## src/rtl/rr_hr_calc.sv

```systemverilog
// Beat-interval processor: turns R-peak pulses into heart rate, RR interval,
// averaged successive-difference HRV and a rhythm class for the display.
module rr_hr_calc #(
  parameter int CLK_FREQ  = 50_000_000,
  parameter int RR_MIN_MS = 250,
  parameter int RR_MAX_MS = 2000,
  parameter int AVG_SHIFT = 3
) (
  input  logic        sys_clk,
  input  logic        sys_rst_n,
  input  logic        r_peak,
  output logic [11:0] xinlv,
  output logic [11:0] rr_current,
  output logic [11:0] hrv_sdnn,
  output logic [1:0]  arrhythmia_level,
  output logic        data_valid
);

  localparam int TICK_CYC = CLK_FREQ / 1000;
  localparam int TICK_W   = (TICK_CYC > 1) ? $clog2(TICK_CYC) : 1;
  localparam logic [16:0] DIVIDEND = 17'd60000;

  typedef enum logic [1:0] {ARM, RUN, DIV, UPD} state_t;

  function automatic logic [11:0] abs_diff(input logic [11:0] a, input logic [11:0] b);
    return (a >= b) ? (a - b) : (b - a);
  endfunction

  // acc + ((sample - acc) >>> AVG_SHIFT) in signed 14-bit, truncated back to 12 bits
  function automatic logic [11:0] ema_step(input logic [11:0] acc, input logic [11:0] sample);
    logic signed [13:0] diff;
    diff = $signed({2'b00, sample}) - $signed({2'b00, acc});
    return 12'($signed({2'b00, acc}) + (diff >>> AVG_SHIFT));
  endfunction

  function automatic logic [1:0] classify(input logic [11:0] d, input logic [11:0] avg);
    if (d > (avg >> 2))      return 2'd2;
    else if (d > (avg >> 3)) return 2'd1;
    else                     return 2'd0;
  endfunction

  state_t              state_q;
  logic [TICK_W-1:0]   tick_cnt_q, tick_cnt_d;
  logic [11:0]         rr_cnt_q, rr_cnt_d;
  logic [11:0]         rr_q, rem_q, avg_q, prev_q;
  logic [16:0]         quo_q;
  logic [4:0]          bit_cnt_q;
  logic                seen_beat_q;
  logic [11:0]         xinlv_q, rr_cur_q, hrv_q;
  logic [1:0]          level_q;
  logic                dv_q;

  logic        ms_tick, in_refr, peak_clr, accept, timeout, fits;
  logic [12:0] trial;
  logic [11:0] rem_sub, rem_d;

  assign ms_tick  = (tick_cnt_q == TICK_W'(TICK_CYC - 1));
  assign in_refr  = (rr_cnt_q < 12'(RR_MIN_MS));
  // Any peak outside the refractory window restarts the interval, whatever the FSM is doing
  assign peak_clr = r_peak && ((state_q == ARM) || !in_refr);
  assign accept   = r_peak && !in_refr && (rr_cnt_q <= 12'(RR_MAX_MS));
  assign timeout  = !r_peak && ms_tick && (rr_cnt_q == 12'(RR_MAX_MS));

  always_comb begin
    tick_cnt_d = ms_tick ? '0 : tick_cnt_q + TICK_W'(1);
    rr_cnt_d   = rr_cnt_q;
    if (peak_clr)                             rr_cnt_d = '0;
    else if (ms_tick && rr_cnt_q != 12'hFFF)  rr_cnt_d = rr_cnt_q + 12'd1;
  end

  // One restoring step per DIV cycle; remainder always fits in 12 bits after a subtract
  assign trial   = {rem_q, quo_q[16]};
  assign fits    = (trial >= {1'b0, rr_q});
  assign rem_sub = 12'(trial - {1'b0, rr_q});
  assign rem_d   = fits ? rem_sub : trial[11:0];

  always_ff @(posedge sys_clk or negedge sys_rst_n) begin
    if (!sys_rst_n) begin
      tick_cnt_q <= '0;
      rr_cnt_q   <= '0;
    end else begin
      tick_cnt_q <= tick_cnt_d;
      rr_cnt_q   <= rr_cnt_d;
    end
  end

  always_ff @(posedge sys_clk or negedge sys_rst_n) begin
    if (!sys_rst_n) begin
      state_q     <= ARM;
      rr_q        <= '0;
      rem_q       <= '0;
      quo_q       <= '0;
      bit_cnt_q   <= '0;
      avg_q       <= '0;
      prev_q      <= '0;
      seen_beat_q <= 1'b0;
      xinlv_q     <= '0;
      rr_cur_q    <= '0;
      hrv_q       <= '0;
      level_q     <= '0;
      dv_q        <= 1'b0;
    end else begin
      dv_q <= 1'b0;
      case (state_q)
        ARM: if (r_peak) state_q <= RUN;
        RUN: begin
          if (accept) begin
            rr_q      <= rr_cnt_q;
            quo_q     <= DIVIDEND;
            rem_q     <= '0;
            bit_cnt_q <= '0;
            state_q   <= DIV;
          end else if (timeout) begin
            level_q <= 2'd3;
            xinlv_q <= '0;
            dv_q    <= 1'b1;
          end
        end
        DIV: begin
          quo_q     <= {quo_q[15:0], fits};
          rem_q     <= rem_d;
          bit_cnt_q <= bit_cnt_q + 5'd1;
          if (bit_cnt_q == 5'd16) state_q <= UPD;
        end
        UPD: begin
          xinlv_q  <= quo_q[11:0];
          rr_cur_q <= rr_q;
          prev_q   <= rr_q;
          dv_q     <= 1'b1;
          state_q  <= RUN;
          if (!seen_beat_q) begin
            avg_q       <= rr_q;
            level_q     <= 2'd0;
            seen_beat_q <= 1'b1;
          end else begin
            level_q <= classify(abs_diff(rr_q, avg_q), avg_q);
            avg_q   <= ema_step(avg_q, rr_q);
            hrv_q   <= ema_step(hrv_q, abs_diff(rr_q, prev_q));
          end
        end
        default: state_q <= ARM;
      endcase
    end
  end

  assign xinlv            = xinlv_q;
  assign rr_current       = rr_cur_q;
  assign hrv_sdnn         = hrv_q;
  assign arrhythmia_level = level_q;
  assign data_valid       = dv_q;

endmodule
```

## config.mk

```make
export PLATFORM = asap7
export DESIGN_NAME = rr_hr_calc
export DESIGN_NICKNAME = d
export VERILOG_FILES = /design/src/rtl/rr_hr_calc.sv
export SDC_FILE = /design/constraint.sdc
export NUM_CORES = 1
export LEC_CHECK = 0
export BUFFER_PORTS_ARGS = -buffer_cell BUFx4_ASAP7_75t_R
export CAP_MARGIN = 20
export CELL_PAD_IN_SITES_DETAIL_PLACEMENT = 1
export CELL_PAD_IN_SITES_GLOBAL_PLACEMENT = 1
export CORE_AREA = 1 1 18.8 19
export CORNER = BC
export CTS_CLUSTER_SIZE = 8
export DETAILED_ROUTE_END_ITERATION = 8
export DIE_AREA = 0 0 19.8 20
export PLACE_DENSITY_LB_ADDON = 0.3
export RECOVER_POWER = 100
export SLEW_MARGIN = 20
export SYNTH_ARGS = -nofsm -noshare
export SYNTH_HDL_FRONTEND = slang
export SYNTH_SLANG_ARGS = --single-unit
```

## constraint.sdc

```tcl
# times in ps, capacitances in fF
create_clock -name sys_clk -period 750 [get_ports sys_clk]
set_input_delay 150 -clock sys_clk [delete_from_list [all_inputs] [get_ports sys_clk]]
set_output_delay 150 -clock sys_clk [all_outputs]
set_load 10 [all_outputs]
```

# Word level (Yosys, flattened, before mapping)
# Cells that the tools add are included.
# op_classes
addsub	12
mul	0
div	0
n_lt_le_gt_ge	7
n_eq_ne	12
shifts	0
n_mux	29
bitwise	0
reduce_logical	18
# op_table
operator	n
two-way mux 12 bit	9
subtractor 12 bit	5
one-hot mux 12 bit (2 select lines)	2
one-hot mux 17 bit (2 select lines)	1
subtractor 12 x 12 -> 13 bit	2
adder 12 x 10 -> 12 bit	2
>= comparator 12 bit	2
two-way mux 17 bit	1
adder 16 x 1 -> 16 bit (second input constant)	1
== test 16 bit (second input constant)	1
two-way mux 16 bit	1
two-way mux 2 bit	7
>= comparator 13 x 12 -> 1 bit	1
adder 12 x 1 -> 12 bit (second input constant)	1
== test 12 x 11 -> 1 bit (second input constant)	1
> comparator 12 x 10 -> 1 bit	1
> comparator 12 x 9 -> 1 bit	1
less-or-equal comparator 12 x 11 -> 1 bit (second input constant)	1
less-than comparator 12 x 8 -> 1 bit (second input constant)	1
!= test 12 bit (second input constant)	1
!= test 2 bit (second input constant)	5
one-hot mux 5 bit (2 select lines)	1
one-hot mux 2 bit (4 select lines)	1
logical AND 1 bit	6
other kinds (14)	23
# totals
register_bits	128
latchBits	0
mem_bits_rw	0
rom_bits	0
mem_count	0

# Depth between registers and ports, before layout
# Gate-level depths: netlist (run 1).
# logic_depth
depth_word	7
mapped_depth	27
mapped_depth_nobuf	26

# Worst setup path before layout (run 1)
# No wires, ideal clock.
# synth_timing
kind	register to register
startpoint	register, netlist name rr_current[1]
endpoint	register hrv_q[11], in the netlist hrv_sdnn[11]
arrival_ps	626.6
slack_ps	117.5
stages_incl_launch_ff	24
n_path_buf	1
path_cell_list	DFFASRHQNx1 -> INVx1 -> FAx1 -> INVx1 -> MAJx2 -> AO211x2 -> AND3x4 -> AO21x2 -> BUFx6f -> AOI221x1 -> MAJx2 -> OR4x1 -> AO21x1 -> FAx1 -> FAx1 -> AND3x1 -> OA211x2 -> OR4x1 -> MAJx2 -> OR3x1 -> AO221x1 -> OA211x2 -> OR3x1 -> OA211x2
# synth_rtl
item	line	text
to (signal assigned)	138	hrv_q <= ema_step(hrv_q, abs_diff(rr_q, prev_q));
to (decl)	49	logic [11:0] xinlv_q, rr_cur_q, hrv_q;

# Worst setup path in the final report (run 1)
# layout_timing
startpoint	register rr_q[2]
endpoint	register level_q[0], in the netlist arrhythmia_level[0]
# layout_via
elab_chain_cells	7
word_cells_on_any_way	10
cone_classes	2 x add/sub; 3 x order compare; 5 x mux
# layout_rtl
item	line	text
from (decl)	45	logic [11:0] rr_q, rem_q, avg_q, prev_q;
from (signal assigned)	108	rr_q <= rr_cnt_q;
subtractor 12 bit or >= comparator 12 bit (tied branches)	26	return (a >= b) ? (a - b) : (b - a);
two-way mux 12 bit (*)	26	
> comparator 12 x 9 -> 1 bit	38	else if (d > (avg >> 3)) return 2'd1;
two-way mux 1 bit	38	
two-way mux 2 bit (*)	37	if (d > (avg >> 2)) return 2'd2;
two-way mux 2 bit (*)	131	if (!seen_beat_q) begin
one-hot mux 2 bit (2 select lines) (*)	104	case (state_q)
to (signal assigned)	136	level_q <= classify(abs_diff(rr_q, avg_q), avg_q);
to (decl)	50	logic [1:0] level_q;
# Every way passes the cells marked *; elsewhere a longest branch is shown, timed or not.
# A chain may end at the register's enable or synchronous reset.

==> results.txt, run 1 <==
- In this run the cell area measured after placement is 172 µm².
* Number of buffer cells added on primary ports: 41
- RePlAce Congestion: 0.586
- Max-slew violations: 0
- Sequential fraction of the synthesis area: 29.8%
- Yosys instantiated no cell more often than DFFASRHQNx1.
* Number of synthesized register bits: 128
- Wl on M2: 1290 µm
- The die is 20 µm tall.
- Clock Sinks: 128
- After synthesis, the share of flip-flops with an asynchronous set or reset is 100%.
- The netlist uses 48 different library cells.
* Final HPWL DP: 2660 µm
- For this run the aggregate overflow at the end of global routing stands at 0.
- # rows: 66
- Maximum level of the CTS H-tree: 4
- Synth area leaders: DFFASRHQNx1 (30%), XNOR2x2 (8.0%), NAND2x1 (5.5%)
- Data required, critical path: 798 ps
- Min Clock Period, post-route: 691 ps
- M4 Wirelength: 240 µm
- Cells with a size suffix above 1 make up 34.5% of the layout.
- Kind of path behind the tightest hold check: flop to flop
- Buffers inserted to repair hold after CTS numbered 0.
- After filler insertion, the fill cell instance count of the layout stands at 2210.
- Final count of negative-setup-slack endpoints: 0
- Area share of the leading cell type in the synthesized netlist: 29.8%
* Main synth FF type: DFFASRHQNx1
* Area of the die: 396 µm²
- Depth of the worst register-to-register path: 28
* Initial drt markers: 282
- For this run, the total global-route usage over all layers was measured as 11.0%.
- Mapped cell area: 163 µm²
* Clock latency on the worst-skew pair: 65 ps
* Area of all placed cells without fillers: 177 µm²
- From left edge to right edge, the die measures 19.8 µm.
* Aggregate routed wire length: 3570 µm
- The number of antenna diodes in the final layout is 0.
- Core area: 317 µm²
- Largest fanout on the critical path: 20
- Largest stage delay on the critical path: 44 ps
* Resize count post-CTS: 0
- At the pin with the least slew margin, the transition time is 274 ps.
* List of most frequent post-synthesis cells: DFFASRHQNx1 (128), NAND2x1 (102), INVx1 (87), XNOR2x2 (81), OR3x1 (76)
* Average footprint of a synthesized cell: 0.136 µm²
- Entering global routing, the biggest net connects 67 pins.
- The largest total area in the synthesized netlist belongs to DFFASRHQNx1.
* Count of final hold-check violations: 0
* Post-layout nets: 1343
* Status: complete, no violations
- Setup repair after global routing left no endpoint under its margin.
* Amount of wire on M3 after detailed routing: 1970 µm
* Post-detailed-route wirelength per cell: 2.42 µm
- Number of maximum-capacitance constraint violations: 0
- For this run, the top clock speed supported by timing is 1450 MHz.
- Total vias in the final route: 11.6k
- Clock-pin slew was measured on the worst setup and hold paths at 12 ps.
* CP most frequent cell: MAJx2
* Number of global-route vias before repair: 10.9k
* DRC viols: 0
* Slowest cell on the critical path: BUFx2
* Worst setup EP type: flop
- Effective utilization at floorplan: 51.5%
- Clock skew after layout: 4.98 ps
- Nature of the critical path startpoint: flop
* Worst hold stages: 1
* Path type of the worst setup path: flop to flop
* Max_slew headroom: 14.3%
- Synthesis Warnings: 1
- The first detailed-routing pass ran for 4 iterations.
- Clock tree buffer depth: 2
- The area growth from synthesis to layout is 8.47%.
- The first global-routing pass estimated 5590 µm of wire.
* Setup TNS: 0 ps
- During I/O placement, the number of pins put on the boundary was 42.
- Mean number of vias per cell: 7.90
* Clock tree from TritonCTS: built
- Dividing the final minimum period by the clock period gives 92.2%.
- Count of buffers added by post-CTS timing repair for setup: 0
* TritonCTS buffer count: 17
- Post-Syn Instances: 1197
- Once detail routing completed, the nets flagged for antenna violations numbered 0.
* Clock tree root buffer cell: BUFx4
- Worst path arrival time: 739 ps
[stage by stage]
step,hold WS [ps],setup WS (ps),instances,utilization [%]
floorplan,36.2,117,1324,-
global placement,37.2,95.9,1439,54.3
detailed placement,37.2,86.7,1439,54.3
CTS,34.5,80.7,1471,56.1
global route,36.6,42.2,1473,55.8
finish,34.8,58.5,1473,55.8
[cells by family after synthesis]
| logic type | after synthesis | synth area share [%] |
|---|---|---|
| flip-flops | 128 | 29.8 |
| other | 1 | 0.0269 |
| buffers and inverters | 163 | 5.97 |
| AO/OA/AOI/OAI | 304 | 23.1 |
| AND/OR/NAND/NOR | 413 | 23.4 |
| adder cells (fa/ha/maj) | 74 | 6.50 |
| XOR/XNOR | 114 | 11.2 |
[flip-flops by register name (all words and copies together) (netlist names)]
name / flops
quo_q: 17
rr_current: 12
bit_cnt_q: 5
rem_q: 12
rr_cnt_q: 12
state_q: 2
avg_q: 12
tick_cnt_q: 16
rr_q: 12
data_valid: 1
seen_beat_q: 1
hrv_sdnn: 12
arrhythmia_level: 2
xinlv: 12
[routing by layer]
layer / share of wire (%) / GRT usage (%) / vias to the layer above
M6: 0 / 0 / 0
M1: - / - / 4275
M5: 2.0 / 2.36 / 0
M7: 0 / 0 / -
M4: 6.7 / 1.84 / 65
M2: 36 / 24.0 / 6801
M3: 55 / 24.7 / 495
[area by class of cell]
class / instances / area [µm²] / share of cell area (%)
multi-input combinational: 905 / 104 / 59.1
tie: 128 / 5.60 / 3.17
inverter: 96 / 4.26 / 2.41
clock inverter: 8 / 0.991 / 0.561
sequential: 128 / 48.5 / 27.5
timing repair buffer: 52 / 4.26 / 2.41
clock buffer: 24 / 4.72 / 2.67
tap: 132 / 3.85 / 2.18
[final timing paths]
check / start / end / slack (ps)
hold / removal: quo_q[15] / quo_q[16] / 35
max in group asynchronous: sys_rst_n / quo_q[9] / 457
setup reg to reg: rr_q[2] / arrhythmia_level[0] / 59
setup / recovery: rr_q[2] / arrhythmia_level[0] / 59
hold reg to reg: quo_q[15] / quo_q[16] / 35
min in group asynchronous: sys_rst_n / avg_q[10] / 118
[cells in the final DEF, fill, tap and decap left out, drive strengths merged, types with 46 or more instances in the layout]
cell type	Yosys	final
OR3	77	77
OA21	51	51
TIEHI	1	128
AO21	66	66
XNOR2	82	82
OAI21	46	46
NAND2	103	103
DFFASRHQN	128	128
BUF	67	76
MAJ	62	62
AND2	62	62
INV	96	103
[critical path: cells and delay by family (launching register included)]
kind / cells / cell delay [ps]
compound gates: 8 / 154
xor+xnor: 1 / 29
fa+ha+maj: 13 / 285
buf+inv: 3 / 103
flops: 1 / 39
simple gates: 3 / 56
Power of run 1 is not shown: default switching activity piles up to over one toggle a cycle in this logic, so the estimate is an artifact.
==> inputs of run 2 (changes only) <==
--- a/config.mk
+++ b/config.mk
@@ -11,6 +11,7 @@
 export CELL_PAD_IN_SITES_GLOBAL_PLACEMENT = 1
 export CORE_AREA = 1 1 18.8 19
 export CORNER = BC
+export CTS_BUF_LIST = BUFx4_ASAP7_75t_R
 export CTS_CLUSTER_SIZE = 8
 export DETAILED_ROUTE_END_ITERATION = 8
 export DIE_AREA = 0 0 19.8 20
==> results.txt, run 2 (synthesis gave the netlist of run 1 again) <==
* Clock tree root buffer cell: BUFx4
* Aggregate routed wire length: 3540 µm
- Clock skew after layout: 4.52 ps
* Nature of the critical path startpoint: flop
* Unrepaired setup endpoints after global routing: false
- Share of cells above drive strength 1: 34.5%
- On the critical path the largest part of the delay comes from adder cells.
- # rows: 66
* M4 Wirelength: 266 µm
- Max-slew violations: 0
- Horizontal die dimension: 19.8 µm
- Setup violations remaining at the end of the flow were counted as 0.
- Vertical die dimension: 20 µm
- Largest net degree at the start of global routing: 67
* RePlAce Congestion: 0.586
* Mean number of vias per cell: 7.88
- Headroom to the max-slew limit came out at 16.7%.
- At the pin with the least slew margin, the transition time is 266 ps.
- CP most frequent cell: MAJx2
- Based on the critical path, the design can be clocked at up to 1450 MHz.
* Antenna viol nets, final: 0
* Min Clock Period, post-route: 691 ps
* Overall fraction of global-route tracks in use: 10.9%
* Slowest cell on the critical path: BUFx2
- In the layout the commonest cells are DFFASRHQNx1 (128), TIEHIx1 (128), NAND2x1 (102).
- Largest stage delay on the critical path: 44 ps
- Amount of wire on M3 after detailed routing: 1940 µm
- Top flop regs: quo_q x17, tick_cnt_q x16
- In this run, CTS created clock tree buffers numbering 17.
* Count of placed standard cells in the final layout, fillers left out: 1473
- Clock tree buffer depth: 2
* Hold-fix buffers at CTS: 0
- Dividing the detail-routed wire length by the instance count gives 2.40 µm.
* Cell count after placement: 1439
* Total vias in the final route: 11.6k
- In this run the worst hold path is classified as flop to flop.
- The clock reaches the later pin of the worst-skew pair after 58 ps.
- Final HPWL DP: 2660 µm
* Path type of the worst setup path: flop to flop
- Flip-flop count of the largest register, all copies and words added: 17
- In this run, the number of DRC markers left after iteration 0 of detailed routing was 259.
- Register bank with the most flops: quo_q
- For this run, design rule violations remaining after detail routing come to 0.
* Period utilization: 92.2%
* Clock Sinks: 128
* Area of the die: 396 µm²
* Maximum level of the CTS H-tree: 4
- Resize count post-CTS: 0
* Worst setup EP type: flop
- Effective utilization at floorplan: 51.5%
* Congestion Overflow GR: 0
* Setup TNS: 0 ps
- TritonCTS built the clock tree.
- Diode count: 0
* Count of buffers added by post-CTS timing repair for setup: 0
- Number of placed I/O pins: 42
- Clock-pin slew was measured on the worst setup and hold paths at 18 ps.
* Worst path arrival time: 733 ps
- After the last flow step, the layout net total stands at 1343.
* Area growth from synthesis to final layout: 6.84%
* Worst path buffer plus inverter count: 3
- Count of final hold-check violations: 0
- The first global-routing pass estimated 5550 µm of wire.
- The floorplan step defined a core boundary enclosing 317 µm².
* Wl on M2: 1260 µm
- Input and output buffers added on the ports amount to 41.
* Number of maximum-capacitance constraint violations: 0
- Number of detailed-route iterations in the first pass: 4
* Data required, critical path: 792 ps
* Number of global-route vias before repair: 10.8k
* Largest fanout on the critical path: 20
- Status: complete, no violations
run 2: per-stage QoR:
step,area [µm²],setup WS (ps),util (%),hold WS (ps)
6_report,174,58.6,55.0,34.2
5_1_grt,174,41.7,55.0,36.6
4_1_cts,175,81.3,55.3,34.4
3_5_place_dp,172,86.7,54.3,37.2
3_3_place_gp,172,95.9,54.3,37.2
2_1_floorplan,168,117,-,36.2
run 2: worst register-to-register path: cells and delay by family, from the launching register on:
family	cells	stage delay [ps]
and+or+nand+nor	3	62
buffers and inverters	3	103
DFF	1	41
AOI/OAI and AO/OA	8	155
xor gates and xnor gates	1	29
adders and majority gates	13	286
run 2: worst paths after layout:
path	slack (ps)	to	depth (start not counted)	start
max in group asynchronous	458	xinlv[9]	2	sys_rst_n
setup / recovery	59	arrhythmia_level[0]	28	rr_q[2]
min in group asynchronous	124	avg_q[10]	1	sys_rst_n
hold / removal	34	quo_q[16]	1	quo_q[15]
setup reg to reg	59	arrhythmia_level[0]	28	rr_q[2]
hold reg to reg	34	quo_q[16]	1	quo_q[15]
run 2: final cells by class:
class	count	area [µm²]
well taps	132	3.85
clock inverters	14	1.34
clock buffers	18	1.84
repair buffers	52	4.14
tie cells	128	5.60
multi-input cells	905	104
flip-flops and latches	128	48.5
fillers	2218	143
inverters	96	4.26
run 2: routing by layer:
metal  GRT usage (%)  part of all wire (%)  up-vias
M1                 -                     -     4275
M2              24.0                    36     6731
M3              24.4                    55      523
M4              1.84                   7.5       71
M5              2.27                   2.0        0
M6                 0                     0        0
M7                 0                     0        -
Power of run 2 is left out for the same reason.
==> inputs of run 3 (changes only) <==
--- a/config.mk
+++ b/config.mk
@@ -5,16 +5,16 @@
 export SDC_FILE = /design/constraint.sdc
 export NUM_CORES = 1
 export LEC_CHECK = 0
-export BUFFER_PORTS_ARGS = -buffer_cell BUFx4_ASAP7_75t_R
 export CAP_MARGIN = 20
 export CELL_PAD_IN_SITES_DETAIL_PLACEMENT = 1
 export CELL_PAD_IN_SITES_GLOBAL_PLACEMENT = 1
-export CORE_AREA = 1 1 18.8 19
+export CORE_AREA = 1 1 18.7 18.9
 export CORNER = BC
 export CTS_BUF_LIST = BUFx4_ASAP7_75t_R
 export CTS_CLUSTER_SIZE = 8
 export DETAILED_ROUTE_END_ITERATION = 8
-export DIE_AREA = 0 0 19.8 20
+export DIE_AREA = 0 0 19.7 19.9
+export DONT_BUFFER_PORTS = 1
 export PLACE_DENSITY_LB_ADDON = 0.3
 export RECOVER_POWER = 100
 export SLEW_MARGIN = 20
==> results.txt, run 3 (synthesis gave the netlist of run 1 again) <==
- The wire-length estimate of the detail-placed layout is 2570 µm.
- The final max-slew violation count came to 0.
* Number of global-route vias before repair: 10.5k
* Data required, critical path: 803 ps
- quo_q holds more flip-flops than any other register.
- First-pass GRT wire length: 5410 µm
- Flip-flop count of the largest register, all copies and words added: 17
- Area of the die: 392 µm²
* Maximum level of the CTS H-tree: 4
- Minimum setup slack among reg-to-reg paths: 58 ps
- The tree is rooted in a BUFx4.
- Number of buffer cells added on primary ports: 0
* Aggregate routed wire length: 3440 µm
- Nature of the critical path startpoint: flop
* Effective utilization at floorplan: 51.8%
- The first routing iteration left 298 violations.
- The placed instances occupy a cell area of 168 µm².
- The final critical path takes up 92.3% of the cycle.
- Antenna viol nets, final: 0
- Clock latency on the worst-skew pair, taken at its later pin, is 58 ps.
- Area growth from synthesis to final layout: 4.84%
- CP top delay family: compound AO/OA/AOI/OAI gates
- Worst hold-check slack: 34.4 ps
- Data arrives at the worst endpoint at 745 ps.
- After detailed routing, the number of remaining DRC violations is 0.
- Clock tree buffer depth: 2
* Mean number of vias per cell: 7.87
* Cell Chain, Critical Path: INVx1 -> BUFx2 -> AND2x2 -> FAx1 -> INVx1 -> MAJx2 -> AO211x2 -> AND3x1 -> AO21x2 -> AOI211x1 -> OR2x2 -> MAJx2 -> XNOR2x2 -> FAx1 -> FAx1 -> AND3x1 -> OA211x2 -> OR4x1 -> MAJx2 -> OR3x1 -> AO221x1 -> OA211x2 -> OR3x1 -> OA211x2
* Largest net degree at the start of global routing: 129
- After detailed routing, the wire length on M2 is 1280 µm.
- The number of antenna diodes in the final layout is 0.
* Count of final hold-check violations: 0
* Overall fraction of global-route tracks in use: 10.9%
* Worst hold stages: 1
- The critical path contains buffers and inverters numbering 3 combined.
- Headroom to the max-slew limit came out at 25.2%.
- Largest stage delay on the critical path: 53 ps
- The worst setup path is captured at a flop.
- In this run the vertical extent of the chip is 19.9 µm.
- RePlAce Congestion: 0.569
* Actual transition at the worst max-transition pin: 239 ps
- Post-layout nets: 1301
* Clock skew after layout: 4.67 ps
- After detailed routing, the average wire length per cell comes to 2.41 µm.
* Amount of wire on M3 after detailed routing: 1850 µm
* Clock Sinks: 128
- The path with the worst hold slack has its endpoint at quo_q[16].
- The sequential cells in the finished layout cover a total of 48.5 µm².
- Reg clk slew, reported paths: 20 ps
* Number of placed I/O pins: 42
- Top flop regs: quo_q x17, tick_cnt_q x16
* Core area: 315 µm²
- Setup total negative slack on the finished layout was measured at 0 ps.
- Cells with a size suffix above 1 make up 32.4% of the layout.
- The worst path in the final design needs a cycle of 692 ps, including I/O delays and setup.
- Hold-fix buffers at CTS: 0
- Total vias in the final route: 11.3k
- Reg-to-reg endpoint: hrv_sdnn[11]
* Path type of the worst setup path: flop to flop
- Horizontal die dimension: 19.7 µm
* # rows: 66
- Number of maximum-capacitance constraint violations: 0
* Commonest cells after routing, fill and taps aside: DFFASRHQNx1 (128), TIEHIx1 (128), NAND2x1 (102)
* Multi-input logic area: 104 µm²
- Launch instance of the worst register-to-register path: rr_current[0]
- Hold path startpoint: quo_q[15]
- After clock tree synthesis, the repair step resized 0 gates.
* Maximum frequency from static timing analysis: 1440 MHz
- Status: complete, no violations
* TritonCTS buffer count: 17
- Clock tree from TritonCTS: built
- Setup violations remaining at the end of the flow were counted as 0.
- Counting the fill cells in the layout gives 2200.
* Congestion Overflow GR: 0
- Number of detailed-route iterations in the first pass: 4
- Kind of path behind the tightest hold check: flop to flop
* Depth of the worst register-to-register path: 24
- On the critical path, the stage with the largest delay is an instance of AO21x2.
* Unrepaired setup endpoints after global routing: false
* Largest fanout on the critical path: 24
* Area of all placed cells without fillers: 171 µm²
* M4 Wirelength: 252 µm
* Count of buffers added by post-CTS timing repair for setup: 0
-- run 3: changes by cell type in the layout (fill, tap and decap cells not counted) --
cell          delta
CKINVDCx5p33     +1
BUFx4            -5
INVx5            -1
INVx4            +1
CKINVDCx6p67     -1
BUFx2           -37
-- run 3: stage by stage --
stage	utilization, %	setup slack [ps]	instances
2_1_floorplan	-	117	1324
3_3_place_gp	53.3	91.3	1397
3_5_place_dp	53.3	85.6	1397
4_1_cts	54.3	79.5	1429
5_1_grt	54.3	36.1	1431
6_report	54.3	57.6	1431
-- run 3: how the worst max path moves through the flow --
stage,start,endpoint,slack [ps],cells past startpoint
2_1_floorplan,rr_current[1],hrv_sdnn[11],117,23
3_3_place_gp,rr_current[0],hrv_sdnn[11],91,24
4_1_cts,rr_current[0],hrv_sdnn[11],79,24
5_1_grt,rr_current[0],hrv_sdnn[11],36,24
6_report,rr_current[0],hrv_sdnn[11],58,24
3_5_place_dp,rr_current[0],hrv_sdnn[11],86,24
-- run 3: cell type report --
| type | instances | share of cell area [%] |
|---|---|---|
| multi-input cells | 905 | 61.2 |
| flip-flops and latches | 128 | 28.4 |
| tie cells | 128 | 3.28 |
| inverters | 96 | 2.49 |
| well taps | 132 | 2.25 |
| clock buffers | 18 | 1.08 |
| clock inverters | 14 | 0.760 |
| repair buffers | 10 | 0.546 |
-- run 3: layer usage --
metal / GRT usage [%] / vias up / share of wire, %
M3: 24.1 / 496 / 54
M1: - / 4191 / -
M2: 23.8 / 6525 / 37
M6: 0 / 0 / 0
M7: 0 / - / 0
M4: 2.49 / 57 / 7.3
M5: 2.03 / 0 / 1.9
Power of run 3 is left out for the same reason.
